## src/rtl/mdu_seq.sv

```systemverilog
// ---------------------------------------------------------------------------
// mdu_seq -- iterative unsigned multiply / divide sequencer
//
// Performs a WIDTH x WIDTH unsigned multiply (2*WIDTH-bit product) or an
// unsigned restoring divide (quotient + remainder) in WIDTH iterations.
// All iterations go through a single shared WIDTH+1-bit adder.
//
// Ports:
//   clk      in   1      rising-edge clock
//   rst      in   1      asynchronous active-high reset
//   start    in   1      begin an operation (accepted in IDLE or DONE)
//   op       in   1      0 = MUL, 1 = DIV, sampled with start
//   x        in   WIDTH  multiplicand / dividend, sampled with start
//   y        in   WIDTH  multiplier / divisor, sampled with start
//   flush    in   1      synchronous abort; overrides start
//   busy     out  1      high while iterating
//   done     out  1      one-cycle pulse when results become valid
//   result   out  WIDTH  low product / quotient
//   result2  out  WIDTH  high product / remainder
// ---------------------------------------------------------------------------
module mdu_seq #(
   parameter int WIDTH = 32
) (
   input  logic             clk,
   input  logic             rst,
   input  logic             start,
   input  logic             op,
   input  logic [WIDTH-1:0] x,
   input  logic [WIDTH-1:0] y,
   input  logic             flush,
   output logic             busy,
   output logic             done,
   output logic [WIDTH-1:0] result,
   output logic [WIDTH-1:0] result2
);

   localparam int CW = $clog2(WIDTH) + 1;

   typedef enum logic [1:0] {
      IDLE = 2'd0,
      RUN  = 2'd1,
      DONE = 2'd2
   } state_t;

   state_t           state;
   logic [CW-1:0]    cnt;
   logic [WIDTH-1:0] hi;
   logic [WIDTH-1:0] lo;
   logic [WIDTH-1:0] opd;
   logic             op_q;

   logic [WIDTH-1:0] div_r;
   logic [WIDTH-1:0] add_a;
   logic [WIDTH-1:0] add_b;
   logic [WIDTH:0]   sum;
   logic [WIDTH-1:0] hi_nxt;
   logic [WIDTH-1:0] lo_nxt;

   // One shared adder. For DIV it computes r - opd as r + ~opd + 1, so the
   // carry out of bit WIDTH is the inverted borrow.
   always_comb begin
      div_r  = {hi[WIDTH-2:0], lo[WIDTH-1]};
      add_a  = op_q ? div_r : hi;
      add_b  = op_q ? ~opd : (lo[0] ? opd : '0);
      sum    = {1'b0, add_a} + {1'b0, add_b} + {{WIDTH{1'b0}}, op_q};
      hi_nxt = hi;
      lo_nxt = lo;
      if (op_q) begin
         if (sum[WIDTH]) begin
            hi_nxt = sum[WIDTH-1:0];
            lo_nxt = {lo[WIDTH-2:0], 1'b1};
         end else begin
            hi_nxt = div_r;
            lo_nxt = {lo[WIDTH-2:0], 1'b0};
         end
      end else begin
         {hi_nxt, lo_nxt} = {sum, lo[WIDTH-1:1]};
      end
   end

   always_ff @(posedge clk or posedge rst) begin
      if (rst) begin
         state <= IDLE;
         cnt   <= '0;
         hi    <= '0;
         lo    <= '0;
         opd   <= '0;
         op_q  <= 1'b0;
      end else begin
         case (state)
            IDLE, DONE: begin
               if (start && !flush) begin
                  op_q  <= op;
                  hi    <= '0;
                  lo    <= op ? x : y;
                  opd   <= op ? y : x;
                  cnt   <= CW'(WIDTH);
                  state <= RUN;
               end else begin
                  state <= IDLE;
               end
            end
            RUN: begin
               // Abort leaves hi/lo holding partial values; they are only
               // meaningful again after the next completed operation.
               if (flush) begin
                  state <= IDLE;
               end else begin
                  hi  <= hi_nxt;
                  lo  <= lo_nxt;
                  cnt <= cnt - CW'(1);
                  if (cnt == CW'(1)) state <= DONE;
               end
            end
            default: state <= IDLE;
         endcase
      end
   end

   // Decodes of the state register only; no path from the inputs.
   assign busy    = (state == RUN);
   assign done    = (state == DONE);
   assign result  = lo;
   assign result2 = hi;

endmodule
```

## config.mk

```make
export PLATFORM = asap7
export DESIGN_NAME = mdu_seq
export DESIGN_NICKNAME = d
export VERILOG_FILES = /design/src/rtl/mdu_seq.sv
export SDC_FILE = /design/constraint.sdc
export NUM_CORES = 1
export LEC_CHECK = 0
export ABC_AREA = 1
export BUFFER_PORTS_ARGS = -buffer_cell BUFx2_ASAP7_75t_R
export CORE_ASPECT_RATIO = 1.1
export CORE_UTILIZATION = 55
export CORNER = TC
export CTS_CLUSTER_DIAMETER = 25
export DETAILED_ROUTE_END_ITERATION = 10
export GPL_ROUTABILITY_DRIVEN = 0
export MAX_ROUTING_LAYER = M5
export PLACE_DENSITY = 0.86
export SKIP_CTS_REPAIR_TIMING = 1
export SLEW_MARGIN = 30
export SYNTH_ARGS = -nofsm -noshare
export SYNTH_HDL_FRONTEND = slang
export SYNTH_SLANG_ARGS = --single-unit
export TNS_END_PERCENT = 100
```

## constraint.sdc

```tcl
# times in ps, capacitances in fF
create_clock -name clk -period 640 [get_ports clk]
set_clock_uncertainty 10 [all_clocks]
set_input_delay 32 -clock clk [delete_from_list [all_inputs] [get_ports clk]]
set_output_delay 32 -clock clk [all_outputs]
set_load 10 [all_outputs]
```

## asap7_excerpts/config.mk

```make
# Excerpt of asap7/config.mk
# A value set with ?= is a default, which the design's own settings replace.
export DONT_USE_CELLS          = *x1p*_ASAP7* *xp*_ASAP7*
export DONT_USE_CELLS          += SDF* ICG*
export PLACE_DENSITY ?= 0.60
export MIN_ROUTING_LAYER       ?= M2
export MIN_CLK_ROUTING_LAYER   ?= M4
export MAX_ROUTING_LAYER       ?= M7
```

## asap7_excerpts/tech.lef

```lef
# Excerpt of asap7/lef/asap7_tech_1x_201209.lef
LAYER M1
  TYPE ROUTING ;
  DIRECTION VERTICAL ;
  PITCH 0.036 ;
  WIDTH 0.018 ;
END M1
LAYER M2
  TYPE ROUTING ;
  DIRECTION HORIZONTAL ;
  WIDTH 0.018 ;
  PITCH 0.045 0.036 ;
END M2
LAYER M3
  TYPE ROUTING ;
  DIRECTION VERTICAL ;
  PITCH 0.036 ;
  WIDTH 0.018 ;
END M3
LAYER M4
  TYPE ROUTING ;
  DIRECTION HORIZONTAL ;
  PITCH 0.048 ;
  WIDTH 0.024 ;
END M4
LAYER M5
  TYPE ROUTING ;
  DIRECTION VERTICAL ;
  PITCH 0.048 ;
  WIDTH 0.024 ;
END M5
LAYER M6
  TYPE ROUTING ;
  DIRECTION HORIZONTAL ;
  PITCH 0.064 ;
  WIDTH 0.032 ;
END M6
LAYER M7
  TYPE ROUTING ;
  DIRECTION VERTICAL ;
  PITCH 0.064 ;
  WIDTH 0.032 ;
  TYPE ROUTING ;
  DIRECTION VERTICAL ;
END M7
# Excerpt of asap7/lef/asap7sc7p5t_28_R_1x_220121a.lef
SITE asap7sc7p5t
  CLASS CORE ;
  SIZE 0.054 BY 0.270 ;
END asap7sc7p5t
```

## asap7_excerpts/setRC.tcl

```tcl
# Excerpt of asap7/setRC.tcl
# kohm/um and fF/um, for estimates until the routed wires are extracted.
set_layer_rc -layer M2 -resistance 4.62311E-02 -capacitance 1.84542E-01
set_layer_rc -layer M3 -resistance 3.63251E-02 -capacitance 1.53955E-01
set_layer_rc -layer M4 -resistance 2.03083E-02 -capacitance 1.89434E-01
set_layer_rc -layer M5 -resistance 1.93005E-02 -capacitance 1.71593E-01
set_layer_rc -layer M6 -resistance 1.18619E-02 -capacitance 1.76146E-01
set_layer_rc -layer M7 -resistance 1.25311E-02 -capacitance 1.47030E-01
set_wire_rc -signal -resistance 3.23151E-02 -capacitance 1.73323E-01
set_wire_rc -clock -resistance 5.13971E-02 -capacitance 1.44549E-01
```

## asap7_excerpts/cells.lib

```liberty
/* Excerpt of the cell library that the flow read, with its values unchanged. Cells: for some kinds
   of gate, the type with the most total area after synthesis of run 1. It also covers part of the
   worst setup path after layout of run 1. Delay tables are given for some arcs of that path, cut to
   the rows and columns near its slews and loads. Where several tables fit an arc's edges, the
   slowest sets its delay; tables that set no delay on this path are left out. All files have the
   units and conditions of the first. Other cells, attributes and tables are omitted. */
/* asap7/lib/NLDM/asap7sc7p5t_AO_RVT_TT_nldm_211120.lib.gz */
library (asap7sc7p5t_AO_RVT_TT_nldm_211120) {
  delay_model : table_lookup;
  capacitive_load_unit (1,ff);
  leakage_power_unit : "1pW";
  time_unit : "1ps";
  voltage_unit : "1V";
  input_threshold_pct_fall : 50;
  input_threshold_pct_rise : 50;
  nom_temperature : 25;
  nom_voltage : 0.7;
  output_threshold_pct_fall : 50;
  output_threshold_pct_rise : 50;
  slew_lower_threshold_pct_fall : 10;
  slew_lower_threshold_pct_rise : 10;
  slew_upper_threshold_pct_fall : 90;
  slew_upper_threshold_pct_rise : 90;
  operating_conditions (PVT_0P7V_25C) {
    process : 1;
    temperature : 25;
    voltage : 0.7;
  }
  lu_table_template (delay_template_7x7_x1) {
    variable_1 : input_net_transition;
    variable_2 : total_output_net_capacitance;
  }
  cell (AO21x1_ASAP7_75t_R) {
    area : 0.08748;
    leakage_power () {
      value : 121.333;
    }
    pin (Y) {
      direction : output;
      function : "(A1 * A2) + (B)";
    }
    pin (A1) {
      direction : input;
      capacitance : 0.556025;
      rise_capacitance : 0.556025;
      fall_capacitance : 0.547479;
    }
    pin (A2) {
      direction : input;
      capacitance : 0.57002;
      rise_capacitance : 0.57002;
      fall_capacitance : 0.56961;
    }
    pin (B) {
      direction : input;
      capacitance : 0.570737;
      rise_capacitance : 0.56451;
      fall_capacitance : 0.570737;
    }
  }
  cell (AOI21x1_ASAP7_75t_R) {
    area : 0.11664;
    pin (Y) {
      direction : output;
      function : "(!A1 * !B) + (!A2 * !B)";
      timing () {
        related_pin : "B";
        timing_sense : negative_unate;
        timing_type : combinational;
        when : "(A1 * !A2)";
        cell_fall (delay_template_7x7_x1) {
          index_1 ("10, 20, 40");
          index_2 ("0.36, 0.72, 1.44");
          values ( \
            "7.20458, 8.33107, 10.2108", \
            "9.29622, 10.8268, 13.32", \
            "12.1319, 14.1958, 17.6991" \
          );
        }
      }
    }
    pin (A1) {
      direction : input;
      capacitance : 1.11252;
      rise_capacitance : 1.09883;
      fall_capacitance : 1.11252;
    }
    pin (A2) {
      direction : input;
      capacitance : 0.963289;
      rise_capacitance : 0.963289;
      fall_capacitance : 0.962465;
    }
    pin (B) {
      direction : input;
      capacitance : 1.13437;
      rise_capacitance : 1.13437;
      fall_capacitance : 1.1324;
    }
  }
}
/* asap7/lib/NLDM/asap7sc7p5t_INVBUF_RVT_TT_nldm_220122.lib.gz */
library (asap7sc7p5t_INVBUF_RVT_TT_nldm_211120) {
  lu_table_template (delay_template_7x7_x1) {
    variable_1 : input_net_transition;
    variable_2 : total_output_net_capacitance;
  }
  cell (INVx1_ASAP7_75t_R) {
    area : 0.04374;
    pin (Y) {
      direction : output;
      function : "!A";
      timing () {
        related_pin : "A";
        timing_sense : negative_unate;
        timing_type : combinational;
        cell_fall (delay_template_7x7_x1) {
          index_1 ("20, 40");
          index_2 ("1.44, 2.88, 5.76");
          values ( \
            "13.3743, 18.4017, 27.697", \
            "17.8226, 24.5832, 35.049" \
          );
        }
      }
    }
    pin (A) {
      direction : input;
      capacitance : 0.619928;
      rise_capacitance : 0.619928;
      fall_capacitance : 0.619647;
    }
  }
}
/* asap7/lib/NLDM/asap7sc7p5t_OA_RVT_TT_nldm_211120.lib.gz */
library (asap7sc7p5t_OA_RVT_TT_nldm_211120) {
  lu_table_template (delay_template_7x7_x1) {
    variable_1 : input_net_transition;
    variable_2 : total_output_net_capacitance;
  }
  cell (OAI21x1_ASAP7_75t_R) {
    area : 0.11664;
    leakage_power () {
      value : 140.085;
    }
    pin (Y) {
      direction : output;
      function : "(!A1 * !A2) + (!B)";
      timing () {
        related_pin : "A1";
        timing_sense : negative_unate;
        timing_type : combinational;
        cell_rise (delay_template_7x7_x1) {
          index_1 ("20, 40");
          index_2 ("0.72, 1.44");
          values ( \
            "14.9952, 18.023", \
            "19.4931, 23.4895" \
          );
        }
      }
    }
    pin (A1) {
      direction : input;
      capacitance : 1.1124;
      rise_capacitance : 1.1124;
      fall_capacitance : 1.09705;
    }
    pin (A2) {
      direction : input;
      capacitance : 0.952497;
      rise_capacitance : 0.952497;
      fall_capacitance : 0.952422;
    }
    pin (B) {
      direction : input;
      capacitance : 1.25069;
      rise_capacitance : 1.24855;
      fall_capacitance : 1.25069;
    }
  }
}
/* asap7/lib/NLDM/asap7sc7p5t_SEQ_RVT_TT_nldm_220123.lib */
library (asap7sc7p5t_SEQ_RVT_TT_nldm_220123) {
  lu_table_template (delay_template_7x7) {
    variable_1 : input_net_transition;
    variable_2 : total_output_net_capacitance;
  }
  cell (DFFASRHQNx1_ASAP7_75t_R) {
    area : 0.37908;
    leakage_power () {
      value : 288.555;
    }
    pin (QN) {
      direction : output;
      function : "IQN";
      timing () {
        related_pin : "CLK";
        timing_sense : non_unate;
        timing_type : rising_edge;
        cell_fall (delay_template_7x7) {
          index_1 ("10, 20, 40");
          index_2 ("5.76, 11.52");
          values ( \
            "82.3745, 103.994", \
            "85.7377, 107.359", \
            "91.4094, 113.046" \
          );
        }
      }
    }
    pin (CLK) {
      direction : input;
      capacitance : 0.462899;
      rise_capacitance : 0.462899;
      fall_capacitance : 0.461096;
    }
    pin (D) {
      direction : input;
      capacitance : 0.561679;
      rise_capacitance : 0.561679;
      fall_capacitance : 0.558755;
    }
    pin (RESETN) {
      direction : input;
      capacitance : 0.73979;
      rise_capacitance : 0.73979;
      fall_capacitance : 0.737324;
    }
    pin (SETN) {
      direction : input;
      capacitance : 1.07945;
      rise_capacitance : 1.07724;
      fall_capacitance : 1.07945;
    }
    ff (IQN,IQNN) {
      clear : "!SETN";
      clocked_on : "CLK";
      next_state : "!D";
      preset : "!RESETN";
    }
  }
}
/* asap7/lib/NLDM/asap7sc7p5t_SIMPLE_RVT_TT_nldm_211120.lib.gz */
library (asap7sc7p5t_SIMPLE_RVT_TT_nldm_211120) {
  lu_table_template (delay_template_7x7_x1) {
    variable_1 : input_net_transition;
    variable_2 : total_output_net_capacitance;
  }
  cell (NAND2x1_ASAP7_75t_R) {
    area : 0.08748;
    leakage_power () {
      value : 91.2355;
    }
    pin (Y) {
      direction : output;
      function : "(!A) + (!B)";
    }
    pin (A) {
      direction : input;
      capacitance : 0.990183;
      rise_capacitance : 0.990183;
      fall_capacitance : 0.953971;
    }
    pin (B) {
      direction : input;
      capacitance : 0.990331;
      rise_capacitance : 0.988843;
      fall_capacitance : 0.990331;
    }
  }
  cell (NAND2x2_ASAP7_75t_R) {
    area : 0.1458;
    pin (Y) {
      direction : output;
      function : "(!A) + (!B)";
      timing () {
        related_pin : "A";
        timing_sense : negative_unate;
        timing_type : combinational;
        cell_rise (delay_template_7x7_x1) {
          index_1 ("20, 40, 80");
          index_2 ("1.44, 2.88, 5.76");
          values ( \
            "15.6461, 18.69, 24.5359", \
            "21.1904, 25.2834, 32.0861", \
            "28.903, 34.6813, 43.8463" \
          );
        }
      }
    }
    pin (A) {
      direction : input;
      capacitance : 1.92205;
      rise_capacitance : 1.92205;
      fall_capacitance : 1.84754;
    }
    pin (B) {
      direction : input;
      capacitance : 2.03952;
      rise_capacitance : 2.03814;
      fall_capacitance : 2.03952;
    }
  }
  cell (NOR2x2_ASAP7_75t_R) {
    area : 0.1458;
    pin (Y) {
      direction : output;
      function : "(!A * !B)";
      timing () {
        related_pin : "B";
        timing_sense : negative_unate;
        timing_type : combinational;
        cell_fall (delay_template_7x7_x1) {
          index_1 ("20, 40, 80");
          index_2 ("2.88, 5.76");
          values ( \
            "14.945, 20.0166", \
            "19.7415, 26.3428", \
            "26.1443, 35.2838" \
          );
        }
      }
    }
    pin (A) {
      direction : input;
      capacitance : 1.93079;
      rise_capacitance : 1.86264;
      fall_capacitance : 1.93079;
    }
    pin (B) {
      direction : input;
      capacitance : 2.05083;
      rise_capacitance : 2.05083;
      fall_capacitance : 2.04352;
    }
  }
}
```

== The excerpt's cells in the synthesized netlist of run 1 ==
{| class="wikitable"
|+ Cells by type
! library cell !! number !! area (µm²)
|-
| DFFASRHQNx1 || 105 || 39.803
|-
| OAI21x1 || 162 || 18.896
|-
| NAND2x1 || 192 || 16.796
|-
| AO21x1 || 145 || 12.685
|-
| AOI21x1 || 66 || 7.698
|-
| INVx1 || 132 || 5.774
|-
| NAND2x2 || 11 || 1.604
|-
| NOR2x2 || 2 || 0.292
|-
| other types (26) || 550 || 56.789
|-
| all cells || 1,365 || 160.336
|}

== Slew, load and delay along the final worst setup path of run 1 ==
Extracted parasitics: loads include the wires, and delays are computed at the effective capacitance, not at the whole load.

* Path kind: register to register
* Launch clock arrival: 69.9 ps

{| class="wikitable"
|+ Arcs
! library cell !! arc !! edge in and out !! input wire delay (ps) !! input slew (ps) !! fanout !! load capacitance (fF) !! cell delay (ps)
|-
| DFFASRHQNx1 || CLK to QN || rise to fall || 0.0 || 31.9 || 8 || 10.35 || 105.9
|-
| BUFx6f || A to Y || fall to fall || 0.7 || 90.8 || 67 || 60.35 || 61.1
|-
| NAND2x1 || A to Y || fall to rise || 23.1 || 109.1 || 1 || 1.36 || 39.0
|-
| OAI21x1 || B to Y || rise to fall || 0.1 || 39.6 || 3 || 2.77 || 24.4
|-
| INVx1 || A to Y || fall to rise || 0.1 || 37.9 || 2 || 2.30 || 24.4
|-
| XOR2x2 || B to Y || rise to fall || 0.2 || 29.6 || 3 || 4.16 || 36.7
|-
| NAND2x2 || A to Y || fall to rise || 0.3 || 22.0 || 3 || 2.88 || 19.3
|-
| INVx1 || A to Y || rise to fall || 0.1 || 21.4 || 1 || 2.14 || 16.1
|-
| NAND2x2 || B to Y || fall to rise || 0.2 || 19.5 || 4 || 5.29 || 21.4
|-
| NOR2x2 || B to Y || rise to fall || 0.6 || 35.3 || 3 || 2.88 || 18.5
|-
| AND2x2 || A to Y || fall to fall || 0.2 || 19.4 || 2 || 1.93 || 26.2
|-
| INVx1 || A to Y || fall to rise || 0.2 || 11.8 || 1 || 1.01 || 10.4
|-
| OAI21x1 || A2 to Y || rise to fall || 0.1 || 12.5 || 2 || 1.44 || 11.8
|-
| BUFx3 || A to Y || fall to fall || 0.1 || 16.7 || 26 || 30.86 || 42.6
|-
| OAI21x1 || A2 to Y || fall to rise || 20.2 || 103.0 || 1 || 1.22 || 28.3
|-
| AOI21x1 || B to Y || rise to fall || 0.1 || 32.4 || 1 || 1.25 || 15.2
|-
| OAI21x1 || A1 to Y || fall to rise || 0.1 || 32.2 || 1 || 0.86 || 18.4
|}

* Arrival: 636.0 ps
* Required time: 681.3 ps
* Setup slack: 45.3 ps

==> impl_metrics.env, run 1 <==
export IMPL_status="finished clean"
export IMPL_grt_pass1_vias=11400
export IMPL_synth_comb_area_leader="compound AO/OA/AOI/OAI gates"
export IMPL_critPathKind="reg -> reg"
export IMPL_power_density_mw_per_mm2=10500
export IMPL_area_growth_pct=13.6
export IMPL_final_hold_viol_count=0
export IMPL_m3WireLength_mm=1.83
export IMPL_initial_utilization_pct=55.5
export IMPL_worstPathRequired_ps=681
export IMPL_wl_mm=3.45
export IMPL_grt_pass1_wl_mm=5.48
export IMPL_synth_area_leader_cell="DFFASRHQNx1"
export IMPL_start_kind="register"
export IMPL_io_pins=135
export IMPL_wl_m2_mm=1.20
export IMPL_route_detailed_drc=0
export IMPL_slew_headroom_pct=31.4
export IMPL_yosys_area_top_type_share_pct=24.8
export IMPL_grt_overflow=0
export IMPL_synth_seq_cells=105
export IMPL_nets=1705
export IMPL_clock_latency_ps=72
export IMPL_detail_route_first_pass_iterations=4
export IMPL_clockBufferDepth=2
export IMPL_antenna_left=0
export IMPL_port_buffer_count=134
export IMPL_cts_made_buffers=9
export IMPL_yosys_area_share_simple_pct=23.8
export IMPL_critPathArrivalTime_ps=636
export IMPL_fin_setup_tns_ps=0
export IMPL_dr_first_iter_drc_count=187
export IMPL_synth_xor_area_share_pct=6.91
export IMPL_insertedDiodeCount=0
export IMPL_p_leak_nw=134
export IMPL_clkTransAtPathRegs_ps=32
export IMPL_htreeDepth=3
export IMPL_syn_area_um2=160
export IMPL_max_freq_mhz=1680
export IMPL_rsz0062_at_grt="no"
export IMPL_synth_adder_area_share_pct=0.336
export IMPL_post_place_ws_ps=65.5
export IMPL_vias=12600
export IMPL_layout_setup_ws_ps=45.3
export IMPL_core_um2=289
export IMPL_irDropWorstVdd_uv=3280
export IMPL_worst_pin_slew_ps=219
export IMPL_setup_viol=0
export IMPL_period_minus_slack_ps=595
export IMPL_clockRootBuffer="BUFx4"
export IMPL_cp_end_kind="register"
export IMPL_syn_avg_cell_area_um2=0.117
export IMPL_die_area_um2=364
export IMPL_die_h_um=19.9
export IMPL_grt_max_degree=92
export IMPL_m4_length_um=338
export IMPL_path_max_fanout=67
export IMPL_drv_cap=0
export IMPL_dp_hpwl_mm=2.68
export IMPL_synth_compound_area_share_pct=35.9
export IMPL_synth_distinct_cells=34
export IMPL_cts_sinks=105
export IMPL_synth_area_leaders="DFFASRHQNx1 25%, OAI21x1 12%, OA21x2 11%, NAND2x1 10%, AO21x1 7.9%"
export IMPL_maxSlewViolCount=0
export IMPL_drive_gt1_share_pct=34.8
export IMPL_syn_inst=1365
export IMPL_track_usage_pct=14.8
export IMPL_die_width_um=18.3
export IMPL_wl_per_cell_um=1.95
export IMPL_routed_via_density=7.11
export IMPL_min_path_type="in -> reg"
export IMPL_period_share_pct=92.9
export IMPL_rows=66
export IMPL_fillerInstances=1501
export IMPL_ys_seq_area_share_pct=24.8
export IMPL_ys_warn_count=1
export IMPL_cts_tree="done"
==> path summary, 6_finish.rpt <==
path	cells after the start	start	slack, ps	end
max	16	op_q	45	result2[28]
min	4	y[21]	3	opd[21]
max in group asynchronous	9	rst	445	opd[1]
min reg2reg	2	opd[0]	63	opd[0]
max reg2reg	16	op_q	45	result2[28]
min in group asynchronous	6	rst	13	result[7]
==> area by class of cell <==
type	instances	area [µm²]	share of cell area [%]
clock buffer	11	1.27	0.696
inverter	142	6.44	3.54
timing repair buffer	229	18.1	9.91
tie	105	4.59	2.52
tap	132	3.85	2.11
sequential	105	39.8	21.9
multi-input combinational	1042	107	58.9
clock inverter	5	0.773	0.424
==> layout by cell type (no fill, tap or decap), types with 2 or more instances in the layout <==
master	n
OA211x2	5
NOR3x1	4
NAND3x1	5
BUFx2	208
DFFASRHQNx1	105
OAI21x1	162
INVx2	9
TIEHIx1	105
INVx4	3
AOI21x1	66
BUFx8	2
FAx1	2
XOR2x2	56
INVx3	2
NOR2x2	2
AND3x1	11
AND2x4	2
AND2x2	46
INVx1	130
AO21x1	145
OA21x2	171
BUFx4	9
BUFx16f	2
BUFx6f	5
XNOR2x2	12
BUFx3	12
NOR2x1	138
NAND2x1	192
OR2x2	7
NAND2x2	11
==> cell usage after synthesis <==
cell type,number
FAx1,2
XNOR2x1,1
BUFx3,4
NAND2x1,192
XNOR2x2,12
DFFASRHQNx1,105
BUFx2,55
INVx1,132
MAJx2,1
AO32x1,1
NOR2x1,138
NAND3x1,5
OA211x2,5
XOR2x2,56
BUFx4f,1
OAI22x1,1
TIEHIx1,1
NOR3x1,4
AO21x1,145
BUFx5,2
NOR2x2,2
OAI21x1,162
NAND2x2,11
INVx2,9
AND2x2,46
OR2x2,7
AND3x1,11
OA21x2,171
BUFx6f,12
BUFx12f,1
AND2x4,2
AOI21x1,66
OR3x1,1
INVx4,1
==> worst max-delay path, stage by stage, from the launching register on <==
cell and delay [ps]:
DFFASRHQNx1 106, BUFx6f 61, NAND2x1 39, OAI21x1 24, INVx1 24, XOR2x2 37, NAND2x2 19, INVx1 16
NAND2x2 21, NOR2x2 19, AND2x2 26, INVx1 10, OAI21x1 12, BUFx3 43, OAI21x1 28, AOI21x1 15
OAI21x1 18
==> report_power, final <==
group	switching, mW	internal [mW]	leakage, nW
Sequential	0.0638	0.266	17.4
Combinational	0.934	0.538	114
Clock	0.0735	0.0415	2.27
Total	1.07	0.845	134
==> state kept, by name (all words and copies together), names as in the netlist <==
signal	flops
state	2
result	32
result2	32
opd	32
cnt	6
op_q	1
==> per-layer routing <==
metal	GRT usage (%)	up-vias	share of wire, %
M1	-	4888	-
M2	25.5	6862	35
M3	25.1	767	53
M4	1.99	77	9.8
M5	2.30	0	2.4
M6	-	0	0
M7	-	-	0
==> metrics by stage <==
| step | utilization, % | hold slack [ps] | cells | power, mW | instance area, µm² |
|---|---|---|---|---|---|
| finish | 63.1 | 2.82 | 1771 | 1.92 | 182 |
| global placement | 60.1 | 62.7 | 1676 | 1.78 | 174 |
| detailed placement | 60.5 | 26.0 | 1681 | 1.79 | 175 |
| CTS | 61.2 | -56.6 | 1697 | 1.91 | 177 |
| global route | 63.1 | 0.316 | 1771 | 1.98 | 182 |
| floorplan | - | 47.0 | 1469 | 1.63 | 165 |
==> kinds of logic (layout without fill, tap and decap cells) <==
family | after synthesis | after routing
adder cells (fa/ha/maj) | 3 | 3
XOR/XNOR | 69 | 69
flip-flops | 105 | 105
other | 1 | 105
AND/OR/NAND/NOR | 419 | 419
AO/OA/AOI/OAI | 551 | 551
buffers and inverters | 217 | 387
No activity file was read; power rests on OpenSTA's default activity.
==> inputs of run 2 (changes only) <==
Settings changed: MAX_ROUTING_LAYER M5 to not set, REMOVE_ABC_BUFFERS set to 1.
==> run 2 against run 1 <==
Die area is the same. Sequential share of layout area is essentially flat. Worst hold slack lost 0.68 ps. Core utilization fell by 0.071 points. Power barely moved. Combinational power barely moved. Sequential cell count unchanged. Routed wire length is 1.4% lower. Cell area is 0.11% lower. Sequential power barely moved. Largest power group unchanged. Highest routed layer unchanged.
==> impl_metrics.env, run 2 (synthesized netlist as in run 1, its figures left out) <==
export IMPL_status="finished clean"
export IMPL_wl_per_cell_um=1.93
export IMPL_utilization_pct=63.0
export IMPL_die_area_um2=364
export IMPL_dp_hpwl_mm=2.58
export IMPL_critPathArrivalTime_ps=644
export IMPL_p_leak_nw=135
export IMPL_maxSlewViolCount=0
export IMPL_io_pins=135
export IMPL_cp_common_cell="NAND2x1"
export IMPL_cp_slowest_cell="DFFASRHQNx1"
export IMPL_p_int_uw=848
export IMPL_max_freq_mhz=1670
export IMPL_nets=1692
export IMPL_grt_pass1_vias=11300
export IMPL_clkPwrFrac_pct=6.1
export IMPL_insertedDiodeCount=0
export IMPL_start_kind="register"
export IMPL_antenna_left=0
export IMPL_clock_latency_ps=72
export IMPL_fin_setup_tns_ps=0
export IMPL_wl_mm=3.40
export IMPL_clkTransAtPathRegs_ps=36
export IMPL_clockRootBuffer="BUFx4"
export IMPL_routed_via_density=7.13
export IMPL_setup_viol=0
export IMPL_route_detailed_drc=0
export IMPL_worstPathRequired_ps=683
export IMPL_slew_headroom_pct=32.6
export IMPL_layout_common_cells="194 x BUFx2, 192 x NAND2x1, 171 x OA21x2, 162 x OAI21x1, 145 x AO21x1"
export IMPL_rows=66
export IMPL_worst_pin_slew_ps=216
export IMPL_drive_gt1_share_pct=34.3
export IMPL_path_max_fanout=69
export IMPL_core_um2=289
export IMPL_cts_tree="done"
export IMPL_grt_overflow=0
export IMPL_max_stage_delay_ps=106
export IMPL_switching_share_pct=55.8
export IMPL_drv_cap=0
export IMPL_multi_input_area_um2=107
export IMPL_final_hold_viol_count=0
export IMPL_power_density_mw_per_mm2=10500
export IMPL_seqCellArea_um2=39.8
export IMPL_p_seq_share_pct=17.2
export IMPL_die_width_um=18.3
export IMPL_critPathKind="reg -> reg"
export IMPL_final_common_cell="BUFx2"
export IMPL_irDropWorstVdd_uv=4330
export IMPL_placed_area_um2=174
export IMPL_area_growth_pct=13.5
export IMPL_vias=12500
export IMPL_port_buffer_count=134
export IMPL_htreeDepth=3
export IMPL_dr_first_iter_drc_count=173
export IMPL_cp_end_kind="register"
export IMPL_cts_made_buffers=9
export IMPL_worstPathCellList="BUFx6f > NAND2x1 > OAI21x1 > INVx2 > XOR2x2 > NAND2x1 > INVx2 > NAND2x2 > NOR2x2 > NAND2x1 > NAND2x1 > AOI21x1 > BUFx3 > AO21x1 > NOR2x1 > OAI21x1"
export IMPL_detail_route_first_pass_iterations=4
export IMPL_grt_max_degree=92
export IMPL_die_h_um=19.9
export IMPL_rsz0062_at_grt="no"
export IMPL_reg2reg_slack_ps=40
export IMPL_fillerInstances=1538
export IMPL_comb_power_share_pct=76.7
export IMPL_p_sw_mw=1.07
export IMPL_period_share_pct=93.8
export IMPL_clockBufferDepth=2
export IMPL_reg2reg_depth=16
export IMPL_hold_worst_slack_ps=2.14
export IMPL_min_path_type="in -> async"
export IMPL_initial_utilization_pct=55.5
export IMPL_cts_sinks=105
export IMPL_period_minus_slack_ps=600
export IMPL_final_cell_area_um2=182
export IMPL_track_usage_pct=11.1
export IMPL_grt_pass1_wl_mm=5.36
## run 2: worst paths after layout
kind | startpoint | to
max | op_q | result2[16]
min | rst | opd[24]
max reg2reg | op_q | result2[16]
min reg2reg | result2[28] | result2[29]
max in group asynchronous | rst | result[28]
min in group clk | y[19] | opd[19]
## run 2: cell type report
cell class / instances / share of cell area, %
clock buffer: 11 / 0.713
clock inverter: 5 / 0.409
inverter: 142 / 3.56
multi-input combinational: 1042 / 59.0
sequential: 105 / 21.9
tap: 132 / 2.12
tie: 105 / 2.52
timing repair buffer: 216 / 9.79
## run 2: power by group through the flow
| stage | clock network, mW | logic, mW | registers, mW |
|---|---|---|---|
| after floorplan | 0 | 1.29 | 0.343 |
| after global placement | 0 | 1.44 | 0.334 |
| final | 0.117 | 1.47 | 0.329 |
| after CTS | 0.117 | 1.46 | 0.330 |
| after global routing | 0.123 | 1.53 | 0.334 |
| after detailed placement | 0 | 1.45 | 0.335 |
## run 2: stage by stage
| stage | instances | total power, mW | setup WS [ps] |
|---|---|---|---|
| finish | 1758 | 1.92 | 39.5 |
| global route | 1758 | 1.99 | 33.2 |
| CTS | 1694 | 1.91 | 62.6 |
| detailed placement | 1678 | 1.79 | 66.1 |
| global placement | 1674 | 1.77 | 81.1 |
| floorplan | 1394 | 1.63 | -912 |
## run 2: worst max-delay path, delay by kind of cell, from the launching register on
family,cells,cell delay (ps)
buf+inv,4,137
compound gates,4,84
flops,1,106
simple gates,7,153
xor+xnor,1,34
## run 2: layer usage
metal / global-route usage [%] / vias to the layer above / wire [µm]
M6: 0 / 0 / 0
M7: 0 / - / 0
M3: 23.6 / 785 / 1770
M2: 25.4 / 6796 / 1180
M1: - / 4862 / -
M4: 2.52 / 90 / 359
M5: 2.21 / 0 / 83
==> inputs of run 3 (changes only) <==
Settings changed: CAP_MARGIN set to 25, REMOVE_ABC_BUFFERS 1 to not set.
==> run 3 against run 2 <==
Non-clock buffer count decreased by 7. Largest power group unchanged. Largest cell class unchanged. Via count barely moved. Final cell count decreased by 0.51%. Cell area decreased by 0.71%. Power fell by 0.57%.
==> impl_metrics.env, run 3 (synthesized netlist as in run 1, its figures left out) <==
export IMPL_status="finished clean"
export IMPL_drive_gt1_share_pct=33.9
export IMPL_p_sw_mw=1.07
export IMPL_grt_max_degree=92
export IMPL_critPathKind="reg -> reg"
export IMPL_final_cell_area_um2=181
export IMPL_wl_per_cell_um=1.97
export IMPL_start_kind="register"
export IMPL_critPathArrivalTime_ps=635
export IMPL_nets=1685
export IMPL_routed_via_density=7.16
export IMPL_insertedDiodeCount=0
export IMPL_clkPwrFrac_pct=5.5
export IMPL_clockRootBuffer="BUFx4"
export IMPL_worst_pin_slew_ps=177
export IMPL_grt_pass1_wl_mm=5.43
export IMPL_initial_utilization_pct=55.5
export IMPL_period_minus_slack_ps=595
export IMPL_setup_viol=0
export IMPL_die_area_um2=364
export IMPL_die_width_um=18.3
export IMPL_dr_first_iter_drc_count=214
export IMPL_rows=66
export IMPL_track_usage_pct=11.2
export IMPL_port_buffer_count=134
export IMPL_cts_sinks=105
export IMPL_die_h_um=19.9
export IMPL_io_pins=135
export IMPL_post_place_ws_ps=73.5
export IMPL_fin_setup_tns_ps=0
export IMPL_min_path_type="in -> reg"
export IMPL_period_share_pct=93.0
export IMPL_clkTransAtPathRegs_ps=32
export IMPL_maxSlewViolCount=0
export IMPL_power_density_mw_per_mm2=10600
export IMPL_p_seq_share_pct=17.3
export IMPL_clock_latency_ps=70
export IMPL_rsz0062_at_grt="no"
export IMPL_worstPathRequired_ps=680
export IMPL_antenna_left=0
export IMPL_wl_mm=3.44
export IMPL_irDropWorstVdd_uv=3230
export IMPL_max_freq_mhz=1680
export IMPL_switching_share_pct=55.9
export IMPL_comb_power_share_pct=77.2
export IMPL_area_growth_pct=12.7
export IMPL_slew_headroom_pct=44.8
export IMPL_p_int_uw=840
export IMPL_p_leak_nw=133
export IMPL_path_max_fanout=67
export IMPL_dp_hpwl_mm=2.63
export IMPL_core_um2=289
export IMPL_layout_common_cells="192 x NAND2x1, 188 x BUFx2, 171 x OA21x2, 162 x OAI21x1, 145 x AO21x1"
export IMPL_cts_made_buffers=9
export IMPL_placed_area_um2=174
export IMPL_drv_cap=0
export IMPL_layout_setup_ws_ps=44.7
export IMPL_cts_tree="done"
export IMPL_final_common_cell="NAND2x1"
export IMPL_cp_end_kind="register"
export IMPL_final_hold_viol_count=0
export IMPL_grt_pass1_vias=11400
export IMPL_detail_route_first_pass_iterations=4
export IMPL_clockBufferDepth=2
export IMPL_route_detailed_drc=0
export IMPL_htreeDepth=3
export IMPL_grt_overflow=0
export IMPL_vias=12500
[run 3: cell count changes in the layout (fill, tap and decap cells not counted), sizes merged]
cell / previous run / this run
INV: 146 / 144
BUF: 227 / 220
[run 3: power groups by stage]
| stage | Clock, mW | Sequential, mW | Combinational (mW) |
|---|---|---|---|
| floorplan | 0 | 0.325 | 1.31 |
| global placement | 0 | 0.333 | 1.44 |
| global route | 0.111 | 0.333 | 1.53 |
| CTS | 0.105 | 0.329 | 1.46 |
| detailed placement | 0 | 0.335 | 1.46 |
| finish | 0.105 | 0.329 | 1.47 |
[run 3: path summary, 6_finish.rpt]
| check | slack, ps | to | cells after the start | start |
|---|---|---|---|---|
| worst min-delay path | 3 | opd[13] | 4 | y[13] |
| worst max register to register | 45 | result2[30] | 16 | op_q |
| worst min register to register | 63 | result2[17] | 3 | result2[16] |
| worst max-delay path | 45 | result2[30] | 16 | op_q |
| max in group asynchronous | 513 | result2[0] | 6 | rst |
| min in group asynchronous | 6 | result[11] | 5 | rst |
[run 3: cell type report]
| type | instances | area (µm²) |
|---|---|---|
| clock buffers | 11 | 1.20 |
| clock inverters | 3 | 0.510 |
| fillers | 1448 | 108 |
| inverters | 142 | 6.44 |
| multi-input cells | 1042 | 107 |
| flip-flops and latches | 105 | 39.8 |
| well taps | 132 | 3.85 |
| tie cells | 105 | 4.59 |
| repair buffers | 209 | 16.9 |
[run 3: worst max-delay path, cell delays in order, from the launching register on]
cell	delay, ps
DFFASRHQNx1	101
BUFx6f	59
NAND2x1	41
OAI21x1	25
INVx1	25
XOR2x2	36
NAND2x2	19
INVx1	16
NAND2x2	21
NOR2x2	19
AND2x2	26
INVx1	10
OAI21x1	11
BUFx3	44
OAI21x1	29
AOI21x1	16
OAI21x1	18
[run 3: per-layer routing]
metal  track usage [%]  wire (µm)  vias up  part of all wire, %
M4                2.44        361       92                   10
M3                24.4       1800      806                   52
M1                   -          -     4846                    -
M2                25.0       1180     6786                   34
M5                2.37         97        0                  2.8
M6                   0          0        0                    0
M7                   0          0        -                    0
[run 3: through the flow]
step / util, % / power [mW] / cells / hold WS, ps
after global placement: 60.1 / 1.78 / 1676 / 62.7
after detailed placement: 60.2 / 1.79 / 1678 / 63.3
after floorplan: - / 1.63 / 1469 / 47.0
after CTS: 60.8 / 1.90 / 1692 / -16.5
after global routing: 62.6 / 1.97 / 1749 / 0.164
final: 62.6 / 1.91 / 1749 / 2.99
